Note: the PDK is modified. The flow below ran on IHP SG13G2 with a modified .lib file, in which the cells' delays, pin capacitances and power were randomly rescaled. The results are therefore not those of the original IHP SG13G2. The other PDK files (.lef, .gds, wire RC) are unchanged.

$ cat config.mk
export PLATFORM = ihp-sg13g2
export DESIGN_NAME = excpt_ctrl
export DESIGN_NICKNAME = d
export VERILOG_FILES = /design/src/rtl/excpt_ctrl.sv
export SDC_FILE = /design/constraint.sdc
export NUM_CORES = 1
export LEC_CHECK = 0
export BUFFER_PORTS_ARGS = -buffer_cell sg13g2_buf_2
export CORE_AREA = 30 30 191 194
export DETAILED_ROUTE_END_ITERATION = 10
export DIE_AREA = 0 0 221 224
export GPL_ROUTABILITY_DRIVEN = 0
export LIB_FILES = /design/modified/sg13g2_stdcell_typ_1p20V_25C.lib
export PLACE_DENSITY = 0.85
export SLEW_MARGIN = 20
export SYNTH_ARGS = -nofsm -noshare
export SYNTH_HDL_FRONTEND = slang
export SYNTH_SLANG_ARGS = --single-unit
$ cat constraint.sdc
create_clock -name clk_i -period 1.1 [get_ports clk_i]
set_input_delay 0.165 -clock clk_i [delete_from_list [all_inputs] [get_ports clk_i]]
set_output_delay 0.165 -clock clk_i [all_outputs]
set_load 0.03 [all_outputs]
$ cat src/rtl/excpt_ctrl.sv
`default_nettype none
// ============================================================================
// Module   : excpt_ctrl
// Brief    : Exception/trap controller. Arbitrates one pipeline event, writes
//            the CSR exception port for one cycle, then flushes the pipeline
//            and hands a redirect PC (mtvec or mepc) to fetch via valid/ready.
// Revision : 1.0 - initial release
// ============================================================================
module excpt_ctrl #(
  parameter int DATA_WIDTH = 32,
  parameter int CNT_WIDTH  = 16
) (
  input  logic                  clk_i,
  input  logic                  rst_i,
  input  logic                  fetch_fault_i,
  input  logic [DATA_WIDTH-1:0] fetch_pc_i,
  input  logic                  mem_fault_i,
  input  logic [DATA_WIDTH-1:0] mem_pc_i,
  input  logic [DATA_WIDTH-1:0] mem_addr_i,
  input  logic                  mem_is_store_i,
  input  logic                  illegal_i,
  input  logic [DATA_WIDTH-1:0] illegal_pc_i,
  input  logic [DATA_WIDTH-1:0] illegal_instr_i,
  input  logic                  mret_i,
  input  logic [DATA_WIDTH-1:0] mtvec_i,
  input  logic [DATA_WIDTH-1:0] mepc_i,
  input  logic                  redirect_ready_i,
  output logic                  excpt_we_o,
  output logic [DATA_WIDTH-1:0] excpt_mepc_o,
  output logic [DATA_WIDTH-1:0] excpt_mtval_o,
  output logic [DATA_WIDTH-1:0] excpt_mcause_o,
  output logic                  flush_o,
  output logic                  redirect_valid_o,
  output logic [DATA_WIDTH-1:0] redirect_pc_o,
  output logic                  busy_o,
  output logic [CNT_WIDTH-1:0]  trap_count_o
);

  // Synchronous exception cause codes (interrupt bit clear)
  localparam logic [DATA_WIDTH-1:0] CAUSE_ILLEGAL = DATA_WIDTH'(2);
  localparam logic [DATA_WIDTH-1:0] CAUSE_FETCH   = DATA_WIDTH'(12);
  localparam logic [DATA_WIDTH-1:0] CAUSE_LOAD    = DATA_WIDTH'(13);
  localparam logic [DATA_WIDTH-1:0] CAUSE_STORE   = DATA_WIDTH'(15);

  typedef enum logic [1:0] {
    IDLE     = 2'd0,
    COMMIT   = 2'd1,
    REDIRECT = 2'd2
  } state_t;

  state_t                  state_q, state_d;
  logic [DATA_WIDTH-1:0]   mepc_q, mtval_q, cause_q, target_q;
  logic [CNT_WIDTH-1:0]    count_q;

  logic                    any_fault;
  logic [DATA_WIDTH-1:0]   sel_mepc, sel_mtval, sel_cause;

  assign any_fault = mem_fault_i | illegal_i | fetch_fault_i;

  // Fault arbitration: oldest instruction (mem stage) wins, then decode, then fetch
  always_comb begin
    sel_mepc  = '0;
    sel_mtval = '0;
    sel_cause = '0;
    if (mem_fault_i) begin
      sel_mepc  = mem_pc_i;
      sel_mtval = mem_addr_i;
      sel_cause = mem_is_store_i ? CAUSE_STORE : CAUSE_LOAD;
    end else if (illegal_i) begin
      sel_mepc  = illegal_pc_i;
      sel_mtval = illegal_instr_i;
      sel_cause = CAUSE_ILLEGAL;
    end else if (fetch_fault_i) begin
      sel_mepc  = fetch_pc_i;
      sel_mtval = fetch_pc_i;
      sel_cause = CAUSE_FETCH;
    end
  end

  // Next-state logic; events are only looked at in IDLE
  always_comb begin
    state_d = state_q;
    case (state_q)
      IDLE: begin
        if (any_fault)   state_d = COMMIT;
        else if (mret_i) state_d = REDIRECT;
      end
      COMMIT:   state_d = REDIRECT;
      REDIRECT: if (redirect_ready_i) state_d = IDLE;
      default:  state_d = IDLE;
    endcase
  end

  // State register
  always_ff @(posedge clk_i or negedge rst_i) begin
    if (!rst_i) state_q <= IDLE;
    else        state_q <= state_d;
  end

  // Captured trap info, redirect target and saturating trap counter
  always_ff @(posedge clk_i or negedge rst_i) begin
    if (!rst_i) begin
      mepc_q   <= '0;
      mtval_q  <= '0;
      cause_q  <= '0;
      target_q <= '0;
      count_q  <= '0;
    end else begin
      case (state_q)
        IDLE: begin
          if (any_fault) begin
            mepc_q  <= sel_mepc;
            mtval_q <= sel_mtval;
            cause_q <= sel_cause;
          end else if (mret_i) begin
            target_q <= mepc_i;
          end
        end
        COMMIT: begin
          target_q <= mtvec_i;
          if (count_q != '1) count_q <= count_q + CNT_WIDTH'(1);
        end
        default: ;
      endcase
    end
  end

  assign excpt_we_o       = (state_q == COMMIT);
  assign excpt_mepc_o     = mepc_q;
  assign excpt_mtval_o    = mtval_q;
  assign excpt_mcause_o   = cause_q;
  assign flush_o          = (state_q != IDLE);
  assign redirect_valid_o = (state_q == REDIRECT);
  assign redirect_pc_o    = target_q;
  assign busy_o           = (state_q != IDLE);
  assign trap_count_o     = count_q;

endmodule
`default_nettype wire

$ cat ihp-sg13g2_excerpts/config.mk
# Some lines of ihp-sg13g2/config.mk
# The design's config.mk overrides what is set with ?=.
export DONT_USE_CELLS += \
sg13g2_lgcp_1 \
sg13g2_sighold \
sg13g2_slgcp_1 \
sg13g2_dfrbp_2
export IO_PLACER_V ?= Metal2
export IO_PLACER_H ?= Metal3
export CORE_MARGIN ?= 17.5
export PLACE_DENSITY ?= 0.65
export MIN_ROUTING_LAYER    ?= Metal2
export MAX_ROUTING_LAYER    ?= Metal5
$ cat ihp-sg13g2_excerpts/tech.lef
# Some lines of ihp-sg13g2/lef/sg13g2_tech.lef
LAYER Metal1
  TYPE ROUTING ;
  DIRECTION HORIZONTAL ;
  PITCH 0.42 ;
  WIDTH 0.16 ;
END Metal1
LAYER Metal2
  TYPE ROUTING ;
  DIRECTION VERTICAL ;
  PITCH 0.48 ;
  WIDTH 0.20 ;
END Metal2
LAYER Metal3
  TYPE ROUTING ;
  DIRECTION HORIZONTAL ;
  PITCH 0.42 ;
  WIDTH 0.20 ;
END Metal3
LAYER Metal4
  TYPE ROUTING ;
  DIRECTION VERTICAL ;
  PITCH 0.48 ;
  WIDTH 0.20 ;
END Metal4
LAYER Metal5
  TYPE ROUTING ;
  DIRECTION HORIZONTAL ;
  PITCH 0.42 ;
  WIDTH 0.20 ;
END Metal5
# Some lines of ihp-sg13g2/lef/sg13g2_stdcell.lef
SITE CoreSite
  CLASS CORE ;
  SIZE 0.48 BY 3.78 ;
END CoreSite
$ cat ihp-sg13g2_excerpts/setRC.tcl
# Some lines of ihp-sg13g2/setRC.tcl
# kohm/um and pF/um, for estimates until the routed wires are extracted.
set_layer_rc -layer Metal2 -resistance 2.53519E-03 -capacitance 1.69121E-04
set_layer_rc -layer Metal3 -resistance 1.54329E-03 -capacitance 1.82832E-04
set_layer_rc -layer Metal4 -resistance 6.31424E-04 -capacitance 1.66454E-04
set_layer_rc -layer Metal5 -resistance 6.84051E-04 -capacitance 8.57431E-05
set_wire_rc -signal -resistance 2.07259E-03 -capacitance 1.73072E-04
set_wire_rc -clock -resistance 2.48603E-03 -capacitance 1.44812E-04
$ cat ihp-sg13g2_excerpts/modified/cells.lib
/* modified .lib: these are not the original PDK's values */
/* Excerpt of the modified library that the flow read. Cells: for some kinds of gate, the type with
   the most instances after synthesis. Some cells of the worst setup path after layout are included.
   Some of that path's arcs have their delay table, with only the index points near the path's slews
   and loads. Where several tables fit an arc's edges, the slowest sets its delay; tables that set
   no delay on this path are left out. Further tables are examples, with their first few index
   points only. Other cells, attributes and tables are omitted. */
/* /design/modified/sg13g2_stdcell_typ_1p20V_25C.lib (modified) */
library (sg13g2_stdcell_typ_1p20V_25C) {
  delay_model : table_lookup;
  capacitive_load_unit (1,pf);
  leakage_power_unit : "1pW";
  time_unit : "1ns";
  voltage_unit : "1V";
  nom_voltage : 1.2;
  power_lut_template (POWER_7x7ds1) {
    variable_1 : input_transition_time;
    variable_2 : total_output_net_capacitance;
  }
  lu_table_template (TIMING_DELAY_7x7ds1) {
    variable_1 : input_net_transition;
    variable_2 : total_output_net_capacitance;
  }
  power_lut_template (passive_POWER_7x1ds1) {
    variable_1 : input_transition_time;
  }
  cell (sg13g2_a22oi_1) {
    area : 10.8486;
    cell_leakage_power : 151.363;
    pin (Y) {
      direction : "output";
      function : "!((A1*A2)+(B1*B2))";
      timing () {
        related_pin : "A1";
        timing_sense : negative_unate;
        timing_type : combinational;
        cell_rise (TIMING_DELAY_7x7ds1) {
          index_1 ("0.0186, 0.0966");
          index_2 ("0.001, 0.0234");
          values ( \
            "0.0427195, 0.146585", \
            "0.0648021, 0.172896" \
          );
        }
      }
      internal_power () {
        related_pin : "B2";
        rise_power (POWER_7x7ds1) {
          index_1 ("0.0186, 0.0966, 0.174");
          index_2 ("0.001, 0.0234");
          values ( \
            "0.00326769, 0.00357625", \
            "0.00293329, 0.00329071", \
            "0.00299947, 0.0032662" \
          );
        }
      }
    }
    pin (A1) {
      direction : "input";
      capacitance : 0.00372433;
    }
    pin (A2) {
      direction : "input";
      capacitance : 0.00371483;
    }
    pin (B1) {
      direction : "input";
      capacitance : 0.00364544;
    }
    pin (B2) {
      direction : "input";
      capacitance : 0.00361847;
    }
  }
  cell (sg13g2_and2_1) {
    area : 9.072;
    cell_leakage_power : 178.893;
    pin (X) {
      direction : "output";
      function : "(A*B)";
      timing () {
        related_pin : "A";
        timing_sense : positive_unate;
        timing_type : combinational;
        cell_rise (TIMING_DELAY_7x7ds1) {
          index_1 ("0.0186, 0.0966, 0.174");
          index_2 ("0.001, 0.0234, 0.039");
          values ( \
            "0.0583418, 0.118872, 0.157331", \
            "0.0866687, 0.148056, 0.186447", \
            "0.105258, 0.167372, 0.205962" \
          );
        }
      }
    }
    pin (A) {
      direction : "input";
      capacitance : 0.00310192;
    }
    pin (B) {
      direction : "input";
      capacitance : 0.00309407;
    }
  }
  cell (sg13g2_buf_1) {
    area : 7.2576;
    cell_leakage_power : 143.412;
    pin (X) {
      direction : "output";
      function : "A";
      timing () {
        related_pin : "A";
        timing_sense : positive_unate;
        timing_type : combinational;
        cell_rise (TIMING_DELAY_7x7ds1) {
          index_1 ("0.0186, 0.0966, 0.174");
          index_2 ("0.0234, 0.039, 0.0648");
          values ( \
            "0.104937, 0.144591, 0.210045", \
            "0.135797, 0.175516, 0.240868", \
            "0.155409, 0.195052, 0.260514" \
          );
        }
      }
    }
    pin (A) {
      direction : "input";
      capacitance : 0.00287451;
    }
  }
  cell (sg13g2_buf_4) {
    area : 14.5152;
    pin (X) {
      direction : "output";
      function : "A";
      timing () {
        related_pin : "A";
        timing_sense : positive_unate;
        timing_type : combinational;
        cell_rise (TIMING_DELAY_7x7ds1) {
          index_1 ("0.0186, 0.0966, 0.174, 0.3294");
          index_2 ("0.001, 0.0936");
          values ( \
            "0.0644851, 0.13329", \
            "0.102431, 0.172312", \
            "0.129283, 0.201414", \
            "0.169275, 0.246289" \
          );
        }
      }
    }
    pin (A) {
      direction : "input";
      capacitance : 0.00470173;
    }
  }
  cell (sg13g2_dfrbpq_1) {
    area : 48.9888;
    cell_leakage_power : 898.508;
    pin (Q) {
      direction : "output";
      function : "IQ";
      timing () {
        related_pin : "CLK";
        timing_sense : non_unate;
        timing_type : rising_edge;
        cell_rise (TIMING_DELAY_7x7ds1) {
          index_1 ("0.0186, 0.0966");
          index_2 ("0.001, 0.0234, 0.039, 0.0648");
          values ( \
            "0.0953503, 0.135149, 0.161572, 0.205413", \
            "0.118269, 0.158418, 0.184912, 0.228534" \
          );
        }
      }
    }
    pin (CLK) {
      direction : "input";
      capacitance : 0.00296356;
      internal_power () {
        rise_power (passive_POWER_7x1ds1) {
          index_1 ("0.0186, 0.0966");
          values ( \
            "0.00916884, 0.00884821" \
          );
        }
      }
    }
    pin (D) {
      direction : "input";
      capacitance : 0.00151899;
    }
    pin (RESET_B) {
      direction : "input";
      capacitance : 0.00544273;
    }
    ff (IQ,IQN) {
      clear : "RESET_B'";
      clocked_on : "CLK";
      next_state : "D";
    }
  }
  cell (sg13g2_inv_1) {
    area : 5.4432;
    cell_leakage_power : 63.0032;
    pin (Y) {
      direction : "output";
      function : "!(A)";
      timing () {
        related_pin : "A";
        timing_sense : negative_unate;
        timing_type : combinational;
        cell_rise (TIMING_DELAY_7x7ds1) {
          index_1 ("0.0186, 0.0966");
          index_2 ("0.001, 0.0234, 0.039");
          values ( \
            "0.0160405, 0.0662196, 0.0999469", \
            "0.0310701, 0.0993556, 0.134427" \
          );
        }
      }
    }
    pin (A) {
      direction : "input";
      capacitance : 0.0030395;
    }
  }
  cell (sg13g2_mux2_1) {
    area : 18.144;
    cell_leakage_power : 258.656;
    pin (X) {
      direction : "output";
      function : "(!S*A0)+(S*A1)";
      timing () {
        related_pin : "A1";
        timing_sense : positive_unate;
        timing_type : combinational;
        cell_fall (TIMING_DELAY_7x7ds1) {
          index_1 ("0.0186, 0.0966");
          index_2 ("0.001, 0.0234");
          values ( \
            "0.0737151, 0.130544", \
            "0.097793, 0.155372" \
          );
        }
      }
      timing () {
        related_pin : "S";
        timing_sense : negative_unate;
        timing_type : combinational;
        when : "(A0 * !A1)";
        cell_fall (TIMING_DELAY_7x7ds1) {
          index_1 ("0.0186, 0.0966");
          index_2 ("0.001, 0.0234, 0.039");
          values ( \
            "0.105341, 0.15556, 0.183016", \
            "0.130714, 0.180878, 0.208427" \
          );
        }
      }
      internal_power () {
        related_pin : "S";
        rise_power (POWER_7x7ds1) {
          index_1 ("0.0186, 0.0966");
          index_2 ("0.001, 0.0234, 0.039");
          values ( \
            "0.00971214, 0.0101194, 0.0101488", \
            "0.00961441, 0.010001, 0.0100635" \
          );
        }
      }
    }
    pin (A0) {
      direction : "input";
      capacitance : 0.00258591;
    }
    pin (A1) {
      direction : "input";
      capacitance : 0.00268269;
    }
    pin (S) {
      direction : "input";
      capacitance : 0.00469679;
    }
  }
  cell (sg13g2_nand2_1) {
    area : 7.2576;
    cell_leakage_power : 132.43;
    pin (Y) {
      direction : "output";
      function : "!(A*B)";
    }
    pin (A) {
      direction : "input";
      capacitance : 0.00291479;
    }
    pin (B) {
      direction : "input";
      capacitance : 0.0030079;
    }
  }
  cell (sg13g2_nand2b_1) {
    area : 9.072;
    pin (Y) {
      direction : "output";
      function : "!(!A_N*B)";
      timing () {
        related_pin : "A_N";
        timing_sense : positive_unate;
        timing_type : combinational;
        cell_rise (TIMING_DELAY_7x7ds1) {
          index_1 ("0.0186, 0.0966, 0.174");
          index_2 ("0.001, 0.0234");
          values ( \
            "0.0322957, 0.0728891", \
            "0.0529735, 0.0939207", \
            "0.0660145, 0.107336" \
          );
        }
      }
    }
    pin (A_N) {
      direction : "input";
      capacitance : 0.0022646;
    }
    pin (B) {
      direction : "input";
      capacitance : 0.00305562;
    }
  }
  cell (sg13g2_nor2_1) {
    area : 7.2576;
    cell_leakage_power : 66.3388;
    pin (Y) {
      direction : "output";
      function : "!(A+B)";
      timing () {
        related_pin : "A";
        timing_sense : negative_unate;
        timing_type : combinational;
        cell_rise (TIMING_DELAY_7x7ds1) {
          index_1 ("0.0186, 0.0966");
          index_2 ("0.001, 0.0234, 0.039");
          values ( \
            "0.0318804, 0.131417, 0.199649", \
            "0.0498641, 0.15507, 0.223532" \
          );
        }
      }
    }
    pin (A) {
      direction : "input";
      capacitance : 0.00337515;
    }
    pin (B) {
      direction : "input";
      capacitance : 0.00324016;
    }
  }
  cell (sg13g2_o21ai_1) {
    area : 9.072;
    cell_leakage_power : 120.308;
    pin (Y) {
      direction : "output";
      function : "!((A1+A2)*B1)";
      timing () {
        related_pin : "A1";
        timing_sense : negative_unate;
        timing_type : combinational;
        cell_rise (TIMING_DELAY_7x7ds1) {
          index_1 ("0.0186, 0.0966, 0.174");
          index_2 ("0.001, 0.0234, 0.039");
          values ( \
            "0.0721888, 0.241517, 0.357463", \
            "0.102976, 0.276515, 0.392766", \
            "0.122995, 0.306466, 0.423143" \
          );
        }
      }
    }
    pin (A1) {
      direction : "input";
      capacitance : 0.00377614;
    }
    pin (A2) {
      direction : "input";
      capacitance : 0.00374147;
    }
    pin (B1) {
      direction : "input";
      capacitance : 0.00359479;
    }
  }
  cell (sg13g2_or2_1) {
    area : 9.072;
    cell_leakage_power : 162.002;
    pin (X) {
      direction : "output";
      function : "(A+B)";
      timing () {
        related_pin : "A";
        timing_sense : positive_unate;
        timing_type : combinational;
        cell_rise (TIMING_DELAY_7x7ds1) {
          index_1 ("0.0186, 0.0966");
          index_2 ("0.001, 0.0234");
          values ( \
            "0.0479117, 0.10399", \
            "0.0795008, 0.136024" \
          );
        }
      }
    }
    pin (A) {
      direction : "input";
      capacitance : 0.00244406;
    }
    pin (B) {
      direction : "input";
      capacitance : 0.00227415;
    }
  }
  cell (sg13g2_tielo) {
    area : 7.2576;
    cell_leakage_power : 83.3011;
    pin (L_LO) {
      direction : "output";
      function : "0";
    }
  }
  cell (sg13g2_xnor2_1) {
    area : 14.5152;
    cell_leakage_power : 198.662;
    pin (Y) {
      direction : "output";
      function : "!(A^B)";
      timing () {
        related_pin : "A";
        timing_sense : non_unate;
        timing_type : combinational;
        cell_rise (TIMING_DELAY_7x7ds1) {
          index_1 ("0.0186, 0.0966");
          index_2 ("0.001, 0.0234");
          values ( \
            "0.0407971, 0.139811", \
            "0.0614534, 0.163937" \
          );
        }
      }
    }
    pin (A) {
      direction : "input";
      capacitance : 0.00522826;
    }
    pin (B) {
      direction : "input";
      capacitance : 0.00473213;
    }
  }
}
(results with the modified .lib)
### Use of the excerpt's cells after synthesis

Cells by type:

| library cell | number | total area (um2) |
|---|---|---|
| mux2_1 | 131 | 2376.9 |
| dfrbpq_1 | 117 | 5731.7 |
| nand2_1 | 73 | 529.8 |
| o21ai_1 | 70 | 635.0 |
| a22oi_1 | 68 | 737.7 |
| buf_1 | 50 | 362.9 |
| nor2_1 | 10 | 72.6 |
| inv_1 | 9 | 49.0 |
| and2_1 | 5 | 45.4 |
| buf_4 | 4 | 58.1 |
| nand2b_1 | 4 | 36.3 |
| xnor2_1 | 3 | 43.5 |
| or2_1 | 3 | 27.2 |
| tielo | 1 | 7.3 |
| other types (13) | 51 | 738.5 |
| total | 599 | 11451.7 |

### Cell delays on the worst setup path of the routed design

Loads are pin plus wire capacitance. Wire resistance can move a delay away from a plain table lookup.

| launch | value |
|---|---|
| kind | flip-flop to flip-flop |
| launch clock arrival | 0.3706 ns |

Arc by arc:

| library cell | pins | edges | wire delay to the input (ns) | input transition (ns) | output load (pF) | arc delay (ns) |
|---|---|---|---|---|---|---|
| dfrbpq_1 | CLK to Q | rise to rise | 0.0000 | 0.0274 | 0.0259 | 0.1417 |
| nand2b_1 | A_N to Y | rise to rise | 0.0003 | 0.0676 | 0.0190 | 0.0778 |
| buf_1 | A to X | rise to rise | 0.0002 | 0.0570 | 0.0467 | 0.1789 |
| buf_4 | A to X | rise to rise | 0.0006 | 0.1776 | 0.0588 | 0.1746 |
| buf_4 | A to X | rise to rise | 0.0006 | 0.0704 | 0.0587 | 0.1328 |
| mux2_1 | S to X | rise to fall | 0.0002 | 0.0672 | 0.0153 | 0.1531 |
| mux2_1 | A1 to X | fall to fall | 0.0003 | 0.0537 | 0.0063 | 0.0980 |

| at the end point | value |
|---|---|
| data arrival time | 1.3300 ns |
| data required time | 1.4008 ns |
| path slack | 0.0708 ns |

(results with the modified .lib)
==> flow_metrics.env <==
export IMPL_ys_ff_latch=117
export IMPL_cp_arrival_ns=1.33
export IMPL_rsz0062_at_grt="no"
export IMPL_drv_slew=0
export IMPL_setup_violations_final=0
export IMPL_clkSinkCount=117
export IMPL_drive_gt1_share_pct=39.6
export IMPL_initial_core_util_pct=44.0
export IMPL_nWellTaps=0
export IMPL_cp_max_fo=8
export IMPL_fin_crit_ns=1.03
export IMPL_drc=0
export IMPL_drtIter0Drc=572
export IMPL_grt_max_degree=17
export IMPL_finClkSkew_ns=0.0140
export IMPL_fin_setup_tns_ns=0
export IMPL_drt_wl_total_um=44400
export IMPL_seq_area_frac_synth_pct=50.1
export IMPL_dpl_cell_area_um2=14900
export IMPL_critical_path_class="register to register"
export IMPL_chipWidth_um=221
export IMPL_power_density_nw_per_um2=1440
export IMPL_antenna_found_initial=0
export IMPL_via_count=6829
export IMPL_synthCells=599
export IMPL_period_share_pct=93.6
export IMPL_cts_root_buf="buf_8"
export IMPL_final_hold_viol_count=0
export IMPL_fmaxAchievable_mhz=972
export IMPL_ir_worst_vdd_v=0.0227
export IMPL_violations="max-fanout violations"
export IMPL_synth_cell_area_um2=11500
export IMPL_ant_nets=0
export IMPL_synthDistinctLibCells=27
export IMPL_cts_tree="done"
export IMPL_end_kind="register"
export IMPL_portBuffers=351
export IMPL_holdCritPathClass="primary input to register"
export IMPL_power_leakage_uw=1.03
export IMPL_place_hpwl_um=32100
export IMPL_fill_cells=1106
export IMPL_ios=380
export IMPL_reg2regPathDepth=6
export IMPL_routed_via_density=6.12
export IMPL_wl_per_cell_um=39.8
export IMPL_cts_buffers_inserted=49
export IMPL_dieHeight_um=224
export IMPL_nets=1339
export IMPL_place_ws_ns=0.0128
export IMPL_overflow=0
export IMPL_setup_ws_ns=0.0707
export IMPL_grt_pass1_vias=6759
export IMPL_cp_required_ns=1.40
export IMPL_grtUsageTotal_pct=11.0
export IMPL_insertion_delay_ns=0.37
export IMPL_slew_headroom_pct=89.5
export IMPL_status="finished with violations"
export IMPL_cts_htree_levels=5
export IMPL_worstMarginPinSlew_ns=0.263
export IMPL_finalInstanceArea_um2=17400
export IMPL_final_cell_mix="buf_2, mux2_1, dfrbpq_1"
export IMPL_yosysWarnings=1
export IMPL_hold_depth=4
export IMPL_rows=43
export IMPL_cts_reportedPaths_clkPinSlew_ns=0.03
export IMPL_critPathLaunchType="register"
export IMPL_final_common_cell="buf_2"
export IMPL_r2r_slack_ns=0.07
export IMPL_drv_fanout=1
export IMPL_diodes=0
export IMPL_syn_area_per_cell_um2=19.1
export IMPL_core_area_um2=26100
export IMPL_grt_pass1_wl_um=58600
export IMPL_fp_dieArea_um2=49500
export IMPL_drt_pass1_iterations=5
export IMPL_drv_cap=0
export IMPL_syn_to_final_growth_pct=52.0
export IMPL_clockBufferDepth=3
## per-stage QoR
step,cells,total power [µW],hold slack (ns),utilization (%)
detailed placement,999,16400,0.186,57.2
finish,1116,25100,0.0215,66.8
global route,1116,25900,-0.0118,66.8
floorplan,626,13100,0.210,-
global placement,999,16300,0.177,57.2
CTS,1107,24800,0.000285,66.2
## path summary, 6_finish.rpt
check	endpoint	startpoint
max	redirect_pc_o[10]$_DFFE_PN0P_	state_q[1]$_DFFE_PN0P_
min reg2reg	trap_count_o[4]$_DFFE_PN0P_	trap_count_o[4]$_DFFE_PN0P_
min	excpt_mtval_o[18]$_DFFE_PN0P_	mem_addr_i[18]
min in group asynchronous	redirect_pc_o[17]$_DFFE_PN0P_	rst_i
max in group asynchronous	redirect_pc_o[11]$_DFFE_PN0P_	rst_i
max reg2reg	redirect_pc_o[10]$_DFFE_PN0P_	state_q[1]$_DFFE_PN0P_
## critical path, cell delays in order (launching register included)
cell and delay (ns):
dfrbpq_1 0.14, nand2b_1 0.08, buf_1 0.18, buf_4 0.17, buf_4 0.13, mux2_1 0.15, mux2_1 0.10
## Yosys cell counts, drive strengths merged
| library cell | n | area, µm² |
|---|---|---|
| nor4 | 4 | 43.5 |
| tielo | 1 | 7.26 |
| nor2b | 2 | 18.1 |
| nand2b | 4 | 36.3 |
| dfrbpq | 117 | 5730 |
| nor3 | 5 | 52.6 |
| xor2 | 2 | 29.0 |
| mux2 | 131 | 2380 |
| inv | 9 | 49.0 |
| nand3 | 2 | 18.1 |
| or2 | 3 | 27.2 |
| xnor2 | 3 | 43.5 |
| a22oi | 68 | 738 |
| o21ai | 70 | 635 |
| nor2 | 12 | 94.3 |
| or3 | 1 | 12.7 |
| nand2 | 73 | 530 |
| and2 | 5 | 45.4 |
| buf | 77 | 862 |
| nand4 | 3 | 32.7 |
| a21oi | 7 | 68.9 |
## cells by family (layout without fill, tap and decap cells)
group                     Yosys count  after routing  synth area share [%]
AOI/OAI and AO/OA                 145            145                  12.6
muxes                             131            131                  20.8
DFF                               117            117                  50.1
and+or+nand+nor                   114            114                  7.95
buffers and inverters              86            576                  7.95
xor gates and xnor gates            5              5                 0.634
other                               1             28                0.0634
## routing by layer
layer / GRT usage (%) / vias up / wire length, µm
Metal1: - / 3220 / -
Metal3: 17.1 / 310 / 19400
Metal4: 0.700 / 2 / 2460
Metal5: 0 / - / 18
Metal2: 27.4 / 3297 / 22500
## sequential cells by signal, summed over array words and instances, names as in the netlist
name            cells
excpt_mcause_o      3
redirect_pc_o      32
excpt_mtval_o      32
trap_count_o       16
state_q             2
excpt_mepc_o       32
## where the power goes
part | internal, µW | switching [µW]
Combinational | 4570 | 4550
Sequential | 7020 | 846
Clock | 5990 | 2100
## repair_timing
action,in CTS,in global routing
resized for setup,1,3
setup buffers,1,0
gates cloned,0,0
hold endpoints to repair,33,6
setup endpoints to repair,3,2
hold buffers,47,9
## layout make-up
type | instances | area [µm²] | share of cell area (%)
Sequential cell | 117 | 5730 | 32.9
Timing Repair Buffer | 507 | 5050 | 29.0
Multi-Input combinational cell | 395 | 4810 | 27.6
Clock buffer | 49 | 1500 | 8.64
Tie cell | 28 | 203 | 1.17
Clock inverter | 11 | 59.9 | 0.344
Inverter | 9 | 49.0 | 0.281
Note: power is estimated with default switching activity, not from simulation.
